===== src/rtl/alu_ctrl_seq.sv =====
// alu_ctrl_seq: ALU control for the 32-bit MIPS datapath.
// Decodes ALUOp/funct into an ALU select code and sequences the multi-cycle
// MUL/DIV operations: the select code is held while the operation runs, its
// latency is counted down, and further issue is stalled until it completes.
module alu_ctrl_seq #(
  parameter int CTRL_W     = 4,
  parameter int MUL_CYCLES = 4,
  parameter int DIV_CYCLES = 32,
  parameter int CNT_W      = 6
) (
  input  logic              clk,
  input  logic              rst_n,
  input  logic              op_valid,
  output logic              op_ready,
  input  logic [1:0]        alu_op,
  input  logic [5:0]        funct,
  input  logic              flush,
  output logic [CTRL_W-1:0] alu_sel,
  output logic              sel_valid,
  output logic              multi_busy,
  output logic              illegal,
  output logic              stall
);

  localparam logic [0:0] IDLE = 1'b0;
  localparam logic [0:0] BUSY = 1'b1;

  // Counter load values: the counter starts at latency-1 and the op
  // completes on the edge where it steps from 1 down to 0.
  localparam logic [CNT_W-1:0] MUL_LAST = CNT_W'(MUL_CYCLES - 1);
  localparam logic [CNT_W-1:0] DIV_LAST = CNT_W'(DIV_CYCLES - 1);
  localparam logic [CNT_W-1:0] CNT_ONE  = CNT_W'(1);

  logic [0:0]       state;
  logic [CNT_W-1:0] cnt;
  logic [3:0]       dec_sel;
  logic             dec_illegal;
  logic             dec_mul;
  logic             dec_div;
  logic             go_busy;
  logic [CNT_W-1:0] busy_cnt;
  logic             accept;
  logic             unused_funct_hi;

  // The upper funct bits do not take part in the decode.
  assign unused_funct_hi = ^funct[5:4];

  assign op_ready = (state == IDLE) & ~flush;
  assign accept   = op_valid & op_ready;
  assign stall    = op_valid & ~op_ready;

  // Translate ALUOp/funct into the 4-bit select code and classify the op.
  always_comb begin
    dec_sel     = 4'b0000;
    dec_illegal = 1'b0;
    dec_mul     = 1'b0;
    dec_div     = 1'b0;
    case (alu_op)
      2'b00:   dec_sel = 4'b0010;
      2'b01:   dec_sel = 4'b0110;
      default: begin
        case (funct[3:0])
          4'b0000: dec_sel = 4'b0010;
          4'b0010: dec_sel = 4'b0110;
          4'b0100: dec_sel = 4'b0000;
          4'b0101: dec_sel = 4'b0001;
          4'b0110: dec_sel = 4'b0100;
          4'b0111: dec_sel = 4'b0011;
          4'b1010: dec_sel = 4'b0111;
          4'b1000: begin
            dec_sel = 4'b1010;
            dec_mul = 1'b1;
          end
          4'b1111: begin
            dec_sel = 4'b1111;
            dec_div = 1'b1;
          end
          default: dec_illegal = 1'b1;
        endcase
      end
    endcase
  end

  // Decide whether the decoded op needs the multi-cycle sequencer and with
  // what counter start value; a latency of 1 behaves like a plain ALU op.
  always_comb begin
    go_busy  = 1'b0;
    busy_cnt = '0;
    if (dec_mul && (MUL_CYCLES > 1)) begin
      go_busy  = 1'b1;
      busy_cnt = MUL_LAST;
    end else if (dec_div && (DIV_CYCLES > 1)) begin
      go_busy  = 1'b1;
      busy_cnt = DIV_LAST;
    end
  end

  // IDLE/BUSY sequencer: flush aborts anything in flight, IDLE issues ops,
  // BUSY counts down and fires sel_valid when the latency has elapsed.
  always_ff @(posedge clk or negedge rst_n) begin
    if (!rst_n) begin
      state      <= IDLE;
      cnt        <= '0;
      alu_sel    <= '0;
      sel_valid  <= 1'b0;
      multi_busy <= 1'b0;
      illegal    <= 1'b0;
    end else if (flush) begin
      state      <= IDLE;
      cnt        <= '0;
      sel_valid  <= 1'b0;
      multi_busy <= 1'b0;
    end else if (state == IDLE) begin
      if (accept) begin
        alu_sel <= CTRL_W'(dec_sel);
        illegal <= dec_illegal;
        if (go_busy) begin
          state      <= BUSY;
          cnt        <= busy_cnt;
          multi_busy <= 1'b1;
          sel_valid  <= 1'b0;
        end else begin
          sel_valid <= 1'b1;
        end
      end else begin
        sel_valid <= 1'b0;
      end
    end else begin
      if (cnt == CNT_ONE) begin
        state      <= IDLE;
        cnt        <= '0;
        multi_busy <= 1'b0;
        sel_valid  <= 1'b1;
      end else begin
        cnt       <= cnt - CNT_ONE;
        sel_valid <= 1'b0;
      end
    end
  end

endmodule


===== config.mk =====
export PLATFORM = ihp-sg13g2
export DESIGN_NAME = alu_ctrl_seq
export DESIGN_NICKNAME = d
export VERILOG_FILES = /design/src/rtl/alu_ctrl_seq.sv
export SDC_FILE = /design/constraint.sdc
export NUM_CORES = 1
export LEC_CHECK = 0
export BUFFER_PORTS_ARGS = -buffer_cell sg13g2_buf_2
export CAP_MARGIN = 20
export CORE_AREA = 18 18 81 84
export CTS_BUF_LIST = sg13g2_buf_8 sg13g2_buf_16
export DETAILED_ROUTE_END_ITERATION = 12
export DIE_AREA = 0 0 99 102
export PLACE_DENSITY = 0.62
export SYNTH_ARGS = -nofsm -noshare
export SYNTH_HDL_FRONTEND = slang
export SYNTH_SLANG_ARGS = --single-unit

===== constraint.sdc =====
create_clock -name clk -period 1.6 [get_ports clk]
set_input_delay 0.24 -clock clk [delete_from_list [all_inputs] [get_ports clk]]
set_output_delay 0.24 -clock clk [all_outputs]
set_load 0.005 [all_outputs]

==> results_dict.tcl, run 1 <==
set metrics [dict create \
    fin_crit_sh 0.594 \
    grtUsageTotal 0.0388 \
    syn-num-nets 102 \
    syn_inst 90 \
    rsz0062_at_grt "no" \
    setup_viol 0 \
    metal2Wirelength_um 1370 \
    grt_pass1_wl_um 4270 \
    grt_max_degree 9 \
    avgRoutedWirePerCell_um 23.0 \
    ys.warnings.count 1 \
    dr.pass1.iters 2 \
    syn2layout_area_growth_pct 14.1 \
    viasPerCell 5.86 \
    drt_wl_total_um 2570 \
    path_cells "or2_1 -> inv_4 -> nand2_2 -> nor4_2 -> a21o_1" \
    setup.worst_path.class "flip-flop to flip-flop" \
    clockBufferDepth 2 \
    cap_violations 0 \
    root_buffer "buf_8" \
    synth-main-ff-cell "dfrbpq_1" \
    final_antenna_net_count 0 \
    status "complete, no violations" \
    skew_ps 3.00 \
    slew_violations 0 \
    portBuffers 18 \
    period_minus_slack_ps 950 \
    fin_area_um2 1690 \
    worstPathMaxFanout 8 \
    cp_slowest_stage_delay_ps 230 \
    cp_top_family "simple AND/OR/NAND/NOR gates" \
    drive_above_1_share 0.241 \
    die_area_um2 10100 \
    metal3_length_um 1210 \
    p_per_area_nw_per_um2 483 \
    n_antenna_cell 0 \
    postCtsSetupBuffers 0 \
    clock-sinks 14 \
    cp-start-kind "flip-flop" \
    cts_tree "done" \
    placed_cell_area_um2 1620 \
    hold_path_class "input pin to flip-flop" \
    end_kind "flip-flop" \
    drc 0 \
    finalHoldViolCount 0 \
    ys_types 28 \
    cp_data_required_time_ps 1620 \
    fmax_mhz 1050 \
    place_congestion 0.509 \
    vias 656 \
    slew_headroom 0.909 \
    synthesis.area_um2 1480 \
    ys_seq_elements 14 \
    cts_resized 0 \
    die_w_um 99 \
    drt_iter0_markers 39 \
    setup.reg_to_reg.worst_slack_ps 650 \
    dpl.hpwl_um 2000 \
    hold_buffers 0 \
    taps 0 \
    p_leak_nw 153 \
    setup_tns_ps 0 \
    syn_area_per_cell_um2 16.4 \
    htree_levels 1 \
    clk_latency_ps 130 \
    antenna_found_initial 0 \
    max_slew.worst_pin.slew_ps 228 \
    grt_overflow 0 \
    fin_cells 112 \
    die_y_um 102 \
    io_pins 21 \
    path_clk_slew_ps 30 \
    rows 17 \
    final_net_count 126 \
    cp.buffers_inverters 1 \
    ir_drop_v 0.00348 \
    dr_wl_metal4_um 0 \
    p_total_mw 0.815 \
    core_area_um2 4010 \
    cts_buffers 3 \
    initial_core_util 0.369 \
    cp.arrival_ps 970 \
    dp.cells 109 \
    yosysSeqAreaShare 0.464 \
    drv_fanout 0 \
    cp_slowest_cell "dfrbpq_1" \
    grt_pass1_vias 725 \
]
layer usage:
metal,vias to the layer above,track usage,part of all wire
Metal5,-,0,0
Metal4,0,0,0
Metal3,0,0.0669,0.47
Metal2,289,0.0903,0.53
Metal1,367,-,-
registers in the layout, indices dropped and copies added, names as in the netlist:
| register | flops |
|---|---|
| multi_busy | 1 |
| alu_sel | 4 |
| cnt | 6 |
| state | 1 |
| illegal | 1 |
| sel_valid | 1 |
power by group:
| group | total (mW) | internal [mW] | switching (mW) |
|---|---|---|---|
| logic | 0.0860 | 0.0432 | 0.0428 |
| clock network | 0.220 | 0.138 | 0.0818 |
| registers | 0.508 | 0.499 | 0.00969 |
| total | 0.815 | 0.680 | 0.134 |
cell families (layout without fill, tap and decap cells):
| group | after synthesis | after routing | share of synthesized area |
|---|---|---|---|
| and+or+nand+nor | 37 | 37 | 0.254 |
| AOI/OAI and AO/OA | 23 | 23 | 0.153 |
| DFF | 14 | 14 | 0.464 |
| buffers and inverters | 10 | 32 | 0.0650 |
| xor gates and xnor gates | 4 | 4 | 0.0393 |
| muxes | 2 | 2 | 0.0245 |
path summary, 6_finish.rpt:
path                       depth (start not counted)              startpoint                      to
setup / recovery                                   5         state$_DFF_PN0_  alu_sel[0]$_DFFE_PN0P_
hold / removal                                     2                   flush     sel_valid$_DFF_PN0_
setup reg to reg                                   5         state$_DFF_PN0_  alu_sel[0]$_DFFE_PN0P_
hold reg to reg                                    2  multi_busy$_DFFE_PN0P_  multi_busy$_DFFE_PN0P_
max in group asynchronous                          2                   rst_n      cnt[4]$_DFFE_PN0P_
min in group asynchronous                          1                   rst_n  alu_sel[1]$_DFFE_PN0P_
per-stage QoR:
stage,util,setup slack (ps),hold WS (ps)
finish,0.421,650,273
global route,0.421,559,278
CTS,0.421,639,272
detailed placement,0.403,518,279
global placement,0.403,528,273
floorplan,-,726,269
synthesized netlist by cell type, drive strengths merged, types with 3 or more instances:
library cell	count	area share
o21ai	10	0.061
nor2	3	0.017
nand3	4	0.025
dfrbpq	14	0.46
nor2b	6	0.037
inv	8	0.033
and2	3	0.018
nor3	3	0.018
nand2	6	0.032
a21oi	9	0.059
worst reg2reg max path, stage delays in order, from the launching register on:
cell and delay, ps:
dfrbpq_1 230, or2_1 170, inv_4 50, nand2_2 130, nor4_2 170, a21o_1 100
area by class of cell:
type	count	area, um2
clock buffer	3	70.8
fill	255	2320
inverter	8	49.0
multi-input combinational	66	697
sequential	14	686
timing repair buffer	21	185
placed cells by master, fill, tap and decap left out:
cell type	n
nor2_2	1
nor4_2	2
a21oi_2	1
or2_1	2
nand3_1	4
or4_1	1
nand3b_1	1
mux2_1	2
nor2b_1	6
or3_1	2
xor2_1	2
inv_4	1
a22oi_1	2
and2_1	3
and3_1	2
a221oi_1	1
nor3_1	3
buf_2	18
nand2_1	5
inv_1	7
buf_1	3
nand2_2	1
buf_8	3
dfrbpq_1	14
a21oi_1	8
nor2_1	2
o21ai_1	10
a21o_1	1
xnor2_1	2
nand2b_1	2
(Power assumes the default switching activity.)
==> run 2, diff against run 1 <==
==> constraint.sdc (replaced) <==
create_clock -name clk -period 0.9 [get_ports clk]
set_input_delay 0.135 -clock clk [delete_from_list [all_inputs] [get_ports clk]]
set_output_delay 0.135 -clock clk [all_outputs]
set_load 0.005 [all_outputs]
==> results_dict.tcl, run 2 (synthesized netlist as in run 1, its figures left out) <==
set metrics [dict create \
    status "complete, no violations" \
    hold_slack_ps 218 \
    setup.reg_to_reg.worst_slack_ps 40 \
    final_net_count 139 \
    taps 0 \
    viasPerCell 5.90 \
    ir_drop_v 0.00531 \
    root_buffer "buf_8" \
    final_common_cell "buf_2" \
    p_total_mw 1.46 \
    grt_max_degree 9 \
    largest_reg_flops 6 \
    postCtsSetupBuffers 0 \
    finalHoldViolCount 0 \
    n_antenna_cell 0 \
    grt_overflow 0 \
    grt_pass1_vias 775 \
    setup_viol 0 \
    path_clk_slew_ps 30 \
    cp_data_required_time_ps 900 \
    skew_ps 2.40 \
    dr.pass1.iters 4 \
    p_leak_nw 145 \
    avgRoutedWirePerCell_um 21.8 \
    drt_wl_total_um 2720 \
    r2r_start "cnt[0]$_DFFE_PN0P_" \
    rsz0062_at_grt "yes" \
    slew_headroom 0.934 \
    clk_latency_ps 130 \
    cp_top_family "simple AND/OR/NAND/NOR gates" \
    clock-sinks 14 \
    place_congestion 0.494 \
    worstHoldStart "alu_op[0]" \
    dpl.hpwl_um 2220 \
    fin_area_um2 1810 \
    holdPathStages 3 \
    drv_fanout 0 \
    drt_iter0_markers 47 \
    cp-startpoint "cnt[0]$_DFFE_PN0P_" \
    cts_tree "done" \
    fin_crit_sh 0.956 \
    cap_violations 0 \
    cp-start-kind "flip-flop" \
    drive_above_1_share 0.256 \
    die_w_um 99 \
    vias 737 \
    htree_levels 1 \
    die_area_um2 10100 \
    gr-usage-metal3 0.0717 \
    slew_violations 0 \
    p_per_area_nw_per_um2 810 \
    final_antenna_net_count 0 \
    path_cells "nor4_2 -> nor2b_2 -> mux2_1 -> o21ai_1" \
    cp_slowest_cell "dfrbpq_1" \
    worst_hold_path.endpoint "alu_sel[2]$_DFFE_PN0P_" \
    busiest_layer "Metal2" \
    r2r_cells 4 \
    grt_pass1_wl_um 4570 \
    io_pins 21 \
    regMostFlops "cnt" \
    setup.worst_path.class "flip-flop to flip-flop" \
    clockBufferDepth 2 \
    reg_top3 "cnt (6), alu_sel (4)" \
    syn2layout_area_growth_pct 22.2 \
    worstPathMaxFanout 2 \
    grtUsageTotal 0.0416 \
    cp.arrival_ps 860 \
    metal4_usage 0 \
    period_minus_slack_ps 860 \
    placed_cell_area_um2 1710 \
    fmax_mhz 1160 \
    r2r_end "cnt[5]$_DFFE_PN0P_" \
    cts_buffers 3 \
    max_slew.worst_pin.slew_ps 166 \
    cp.buffers_inverters 0 \
    initial_core_util 0.369 \
    cp_slowest_stage_delay_ps 200 \
    antenna_found_initial 0 \
    final_cell_mix "buf_2, dfrbpq_1, buf_1, o21ai_1, a21oi_1" \
    rows 17 \
    end_kind "flip-flop" \
    use_metal2 0.0969 \
    fin_util 0.451 \
    drc 0 \
    portBuffers 18 \
    core_area_um2 4010 \
    hold_path_class "input pin to flip-flop" \
    die_y_um 102 \
]
==> run 2: cell count changes in the layout (fill, tap and decap cells not counted) <==
cell / change
buf_1: +10
buf_2: +2
buf_8: +1
dfrbpq_1: -1
dfrbpq_2: +1
nor2b_1: -1
nor2b_2: +1
==> run 2: worst reg2reg max path, stage delays in order, from the launching register on <==
cell,delay [ps]
dfrbpq_1,200
nor4_2,180
nor2b_2,150
mux2_1,170
o21ai_1,40
==> run 2: how the worst max path moves through the flow <==
stage	endpoint	slack [ps]	depth (start not counted)
2_1_floorplan	alu_sel[0]$_DFFE_PN0P_	70	5
3_3_place_gp	multi_busy$_DFFE_PN0P_	60	4
3_5_place_dp	cnt[1]$_DFFE_PN0P_	40	5
4_1_cts	cnt[5]$_DFFE_PN0P_	40	4
5_1_grt	cnt[5]$_DFFE_PN0P_	-0.6	4
6_report	cnt[5]$_DFFE_PN0P_	40	4
==> run 2: area by class of cell <==
class | instances | area [um2]
multi-input combinational | 66 | 700
clock buffer | 3 | 70.8
sequential | 14 | 688
timing repair buffer | 34 | 299
inverter | 8 | 49.0
fill | 256 | 2200
==> run 2: through the flow <==
step                      worst slack, ps  setup TNS [ps]  cells
after CTS                            42.7               0    125
after global routing               -0.563          -0.563    125
after floorplan                      65.9               0     90
after detailed placement             40.5               0    122
final                                39.6               0    125
after global placement               57.0               0    122
==> run 2: repair_timing <==
action                                 4_1_cts  5_1_grt
gates resized for setup                      0        4
endpoints found under the hold margin        0        0
setup endpoints to repair                    0        3
hold buffers                                 0        0
==> run 2: layer usage <==
layer	vias to the layer above	wire (um)
Metal5	-	0
Metal4	0	10
Metal3	4	1300
Metal2	340	1420
Metal1	393	-
==> run 2: power breakdown <==
| group | switching (mW) | internal (mW) | total (mW) |
|---|---|---|---|
| sequential | 0.0148 | 0.887 | 0.902 |
| clock | 0.141 | 0.246 | 0.387 |
| combinational | 0.0843 | 0.0904 | 0.175 |
==> run 3, diff against run 2 <==
--- a/config.mk
+++ b/config.mk
@@ -11,6 +11,7 @@
 export CTS_BUF_LIST = sg13g2_buf_8 sg13g2_buf_16
 export DETAILED_ROUTE_END_ITERATION = 12
 export DIE_AREA = 0 0 99 102
+export GPL_TIMING_DRIVEN = 0
 export PLACE_DENSITY = 0.62
 export SYNTH_ARGS = -nofsm -noshare
 export SYNTH_HDL_FRONTEND = slang
==> results_dict.tcl, run 3 (synthesized netlist as in run 1, its figures left out) <==
set metrics [dict create \
    taps 0 \
    cts_buffers 3 \
    max_slew.worst_pin.slew_ps 239 \
    combPwrFrac 0.118 \
    rsz0062_at_grt "yes" \
    layout_setup_ws_ps 47.8 \
    root_buffer "buf_8" \
    setup.reg_to_reg.worst_slack_ps 50 \
    status "complete, no violations" \
    grt_overflow 0 \
    vias 715 \
    htree_levels 1 \
    seqPwrFrac 0.616 \
    die_y_um 102 \
    final_antenna_net_count 0 \
    slew_headroom 0.905 \
    end_kind "flip-flop" \
    clockPowerShare 0.267 \
    p_per_area_nw_per_um2 806 \
    r2r_end "cnt[5]$_DFFE_PN0P_" \
    dp_slack_ps -104 \
    final_cell_mix "buf_2, buf_1, o21ai_1, dfrbpq_1" \
    period_minus_slack_ps 852 \
    sw_frac_of_total 0.166 \
    p_leak_nw 145 \
    hold_slack_ps 171 \
    cap_violations 0 \
    fin_crit_sh 0.947 \
    endpoint "cnt[5]$_DFFE_PN0P_" \
    largest_reg_flops 6 \
    drt_wl_total_um 2710 \
    drv_fanout 0 \
    final_common_cell "buf_2" \
    hold_path_class "input pin to flip-flop" \
    dr.pass1.iters 4 \
    clockBufferDepth 2 \
    setup_viol 0 \
    drt_iter0_markers 81 \
    n_antenna_cell 0 \
    cp_data_required_time_ps 900 \
    grt_pass1_wl_um 4470 \
    regMostFlops "cnt" \
    place_congestion 0.504 \
    internal-power_mw 1.23 \
    antenna_found_initial 0 \
    syn2layout_area_growth_pct 23.4 \
    path_clk_slew_ps 30 \
    grt_max_degree 9 \
    avgRoutedWirePerCell_um 21.9 \
    r2r_cells 4 \
    io_pins 21 \
    die_w_um 99 \
    skew_ps 1.59 \
    grt_pass1_vias 755 \
    rows 17 \
    dpl.hpwl_um 2080 \
    worstPathMaxFanout 6 \
    drive_above_1_share 0.290 \
    cp-startpoint "cnt[1]$_DFFE_PN0P_" \
    cts_tree "done" \
    clk_latency_ps 130 \
    die_area_um2 10100 \
    viasPerCell 5.77 \
    p_sw_mw 0.244 \
    setup.worst_path.class "flip-flop to flip-flop" \
    portBuffers 16 \
    grtUsageTotal 0.0404 \
    core_area_um2 4010 \
    drc 0 \
    cp-start-kind "flip-flop" \
    finalHoldViolCount 0 \
    initial_core_util 0.369 \
    clock-sinks 14 \
    cp.arrival_ps 860 \
    final_net_count 138 \
    ir_drop_v 0.00399 \
    slew_violations 0 \
    r2r_start "cnt[1]$_DFFE_PN0P_" \
    reg_top3 "cnt (6), alu_sel (4)" \
    fmax_mhz 1170 \
]
[run 3: cell types whose count changed in the layout (fill, tap and decap cells not counted)]
| cell | change |
|---|---|
| dfrbpq_2 | +3 |
| buf_8 | +1 |
| buf_1 | -1 |
| dfrbpq_1 | -3 |
| a21oi_1 | -1 |
| buf_2 | -1 |
| a21oi_2 | +1 |
[run 3: repair_timing]
item | in CTS | in global routing
setup buffers | 4 | 7
pin swaps | 1 | 5
hold buffers | 0 | 0
setup endpoints to repair | 3 | 10
resized for setup | 2 | 6
gates cloned | 0 | 0
[run 3: routing by layer]
metal / GRT usage / part of all wire / vias up / wire, um
Metal1: - / - / 391 / -
Metal2: 0.0945 / 0.53 / 312 / 1430
Metal3: 0.0691 / 0.46 / 12 / 1250
Metal4: 0 / 0.012 / 0 / 33
Metal5: 0 / 0 / - / 0
[run 3: how the worst min path moves through the flow]
stage	cells after the start	end	slack, ps	start
6_report	2	sel_valid$_DFF_PN0_	170	flush
5_1_grt	2	sel_valid$_DFF_PN0_	180	flush
4_1_cts	2	sel_valid$_DFF_PN0_	160	flush
3_5_place_dp	2	multi_busy$_DFFE_PN0P_	280	multi_busy$_DFFE_PN0P_
3_3_place_gp	2	multi_busy$_DFFE_PN0P_	270	multi_busy$_DFFE_PN0P_
2_1_floorplan	1	sel_valid$_DFF_PN0_	190	flush
[run 3: through the flow]
| stage | instance area, um2 | std cells | TNS (ps) | power, mW | util |
|---|---|---|---|---|---|
| 2_1_floorplan | 1480 | 90 | 0 | 1.00 | - |
| 6_report | 1830 | 124 | 0 | 1.47 | 0.455 |
| 3_5_place_dp | 1650 | 110 | -216 | 1.07 | 0.412 |
| 4_1_cts | 1760 | 117 | 0 | 1.48 | 0.439 |
| 3_3_place_gp | 1620 | 106 | -61.8 | 1.07 | 0.405 |
| 5_1_grt | 1830 | 124 | -2.40 | 1.53 | 0.455 |
[run 3: worst max-delay path, cell delays in order, from the launching register on]
cell      delay (ps)
dfrbpq_2         210
nor4_2           170
nor2b_2          150
mux2_1           160
o21ai_1           40
[run 3: cell type report]
cell class | count | area (um2)
Fill cell | 252 | 2180
Multi-Input combinational cell | 66 | 706
Sequential cell | 14 | 693
Timing Repair Buffer | 31 | 259
Clock buffer | 3 | 70.8
Inverter | 8 | 49.0
Buffer | 2 | 47.2
[run 3: power by group through the flow]
stage | clock network, mW | logic, mW | registers [mW]
after floorplan | 0 | 0.0920 | 0.910
after global placement | 0 | 0.156 | 0.911
after detailed placement | 0 | 0.162 | 0.911
after CTS | 0.402 | 0.170 | 0.905
after global routing | 0.429 | 0.194 | 0.908
final | 0.393 | 0.173 | 0.905
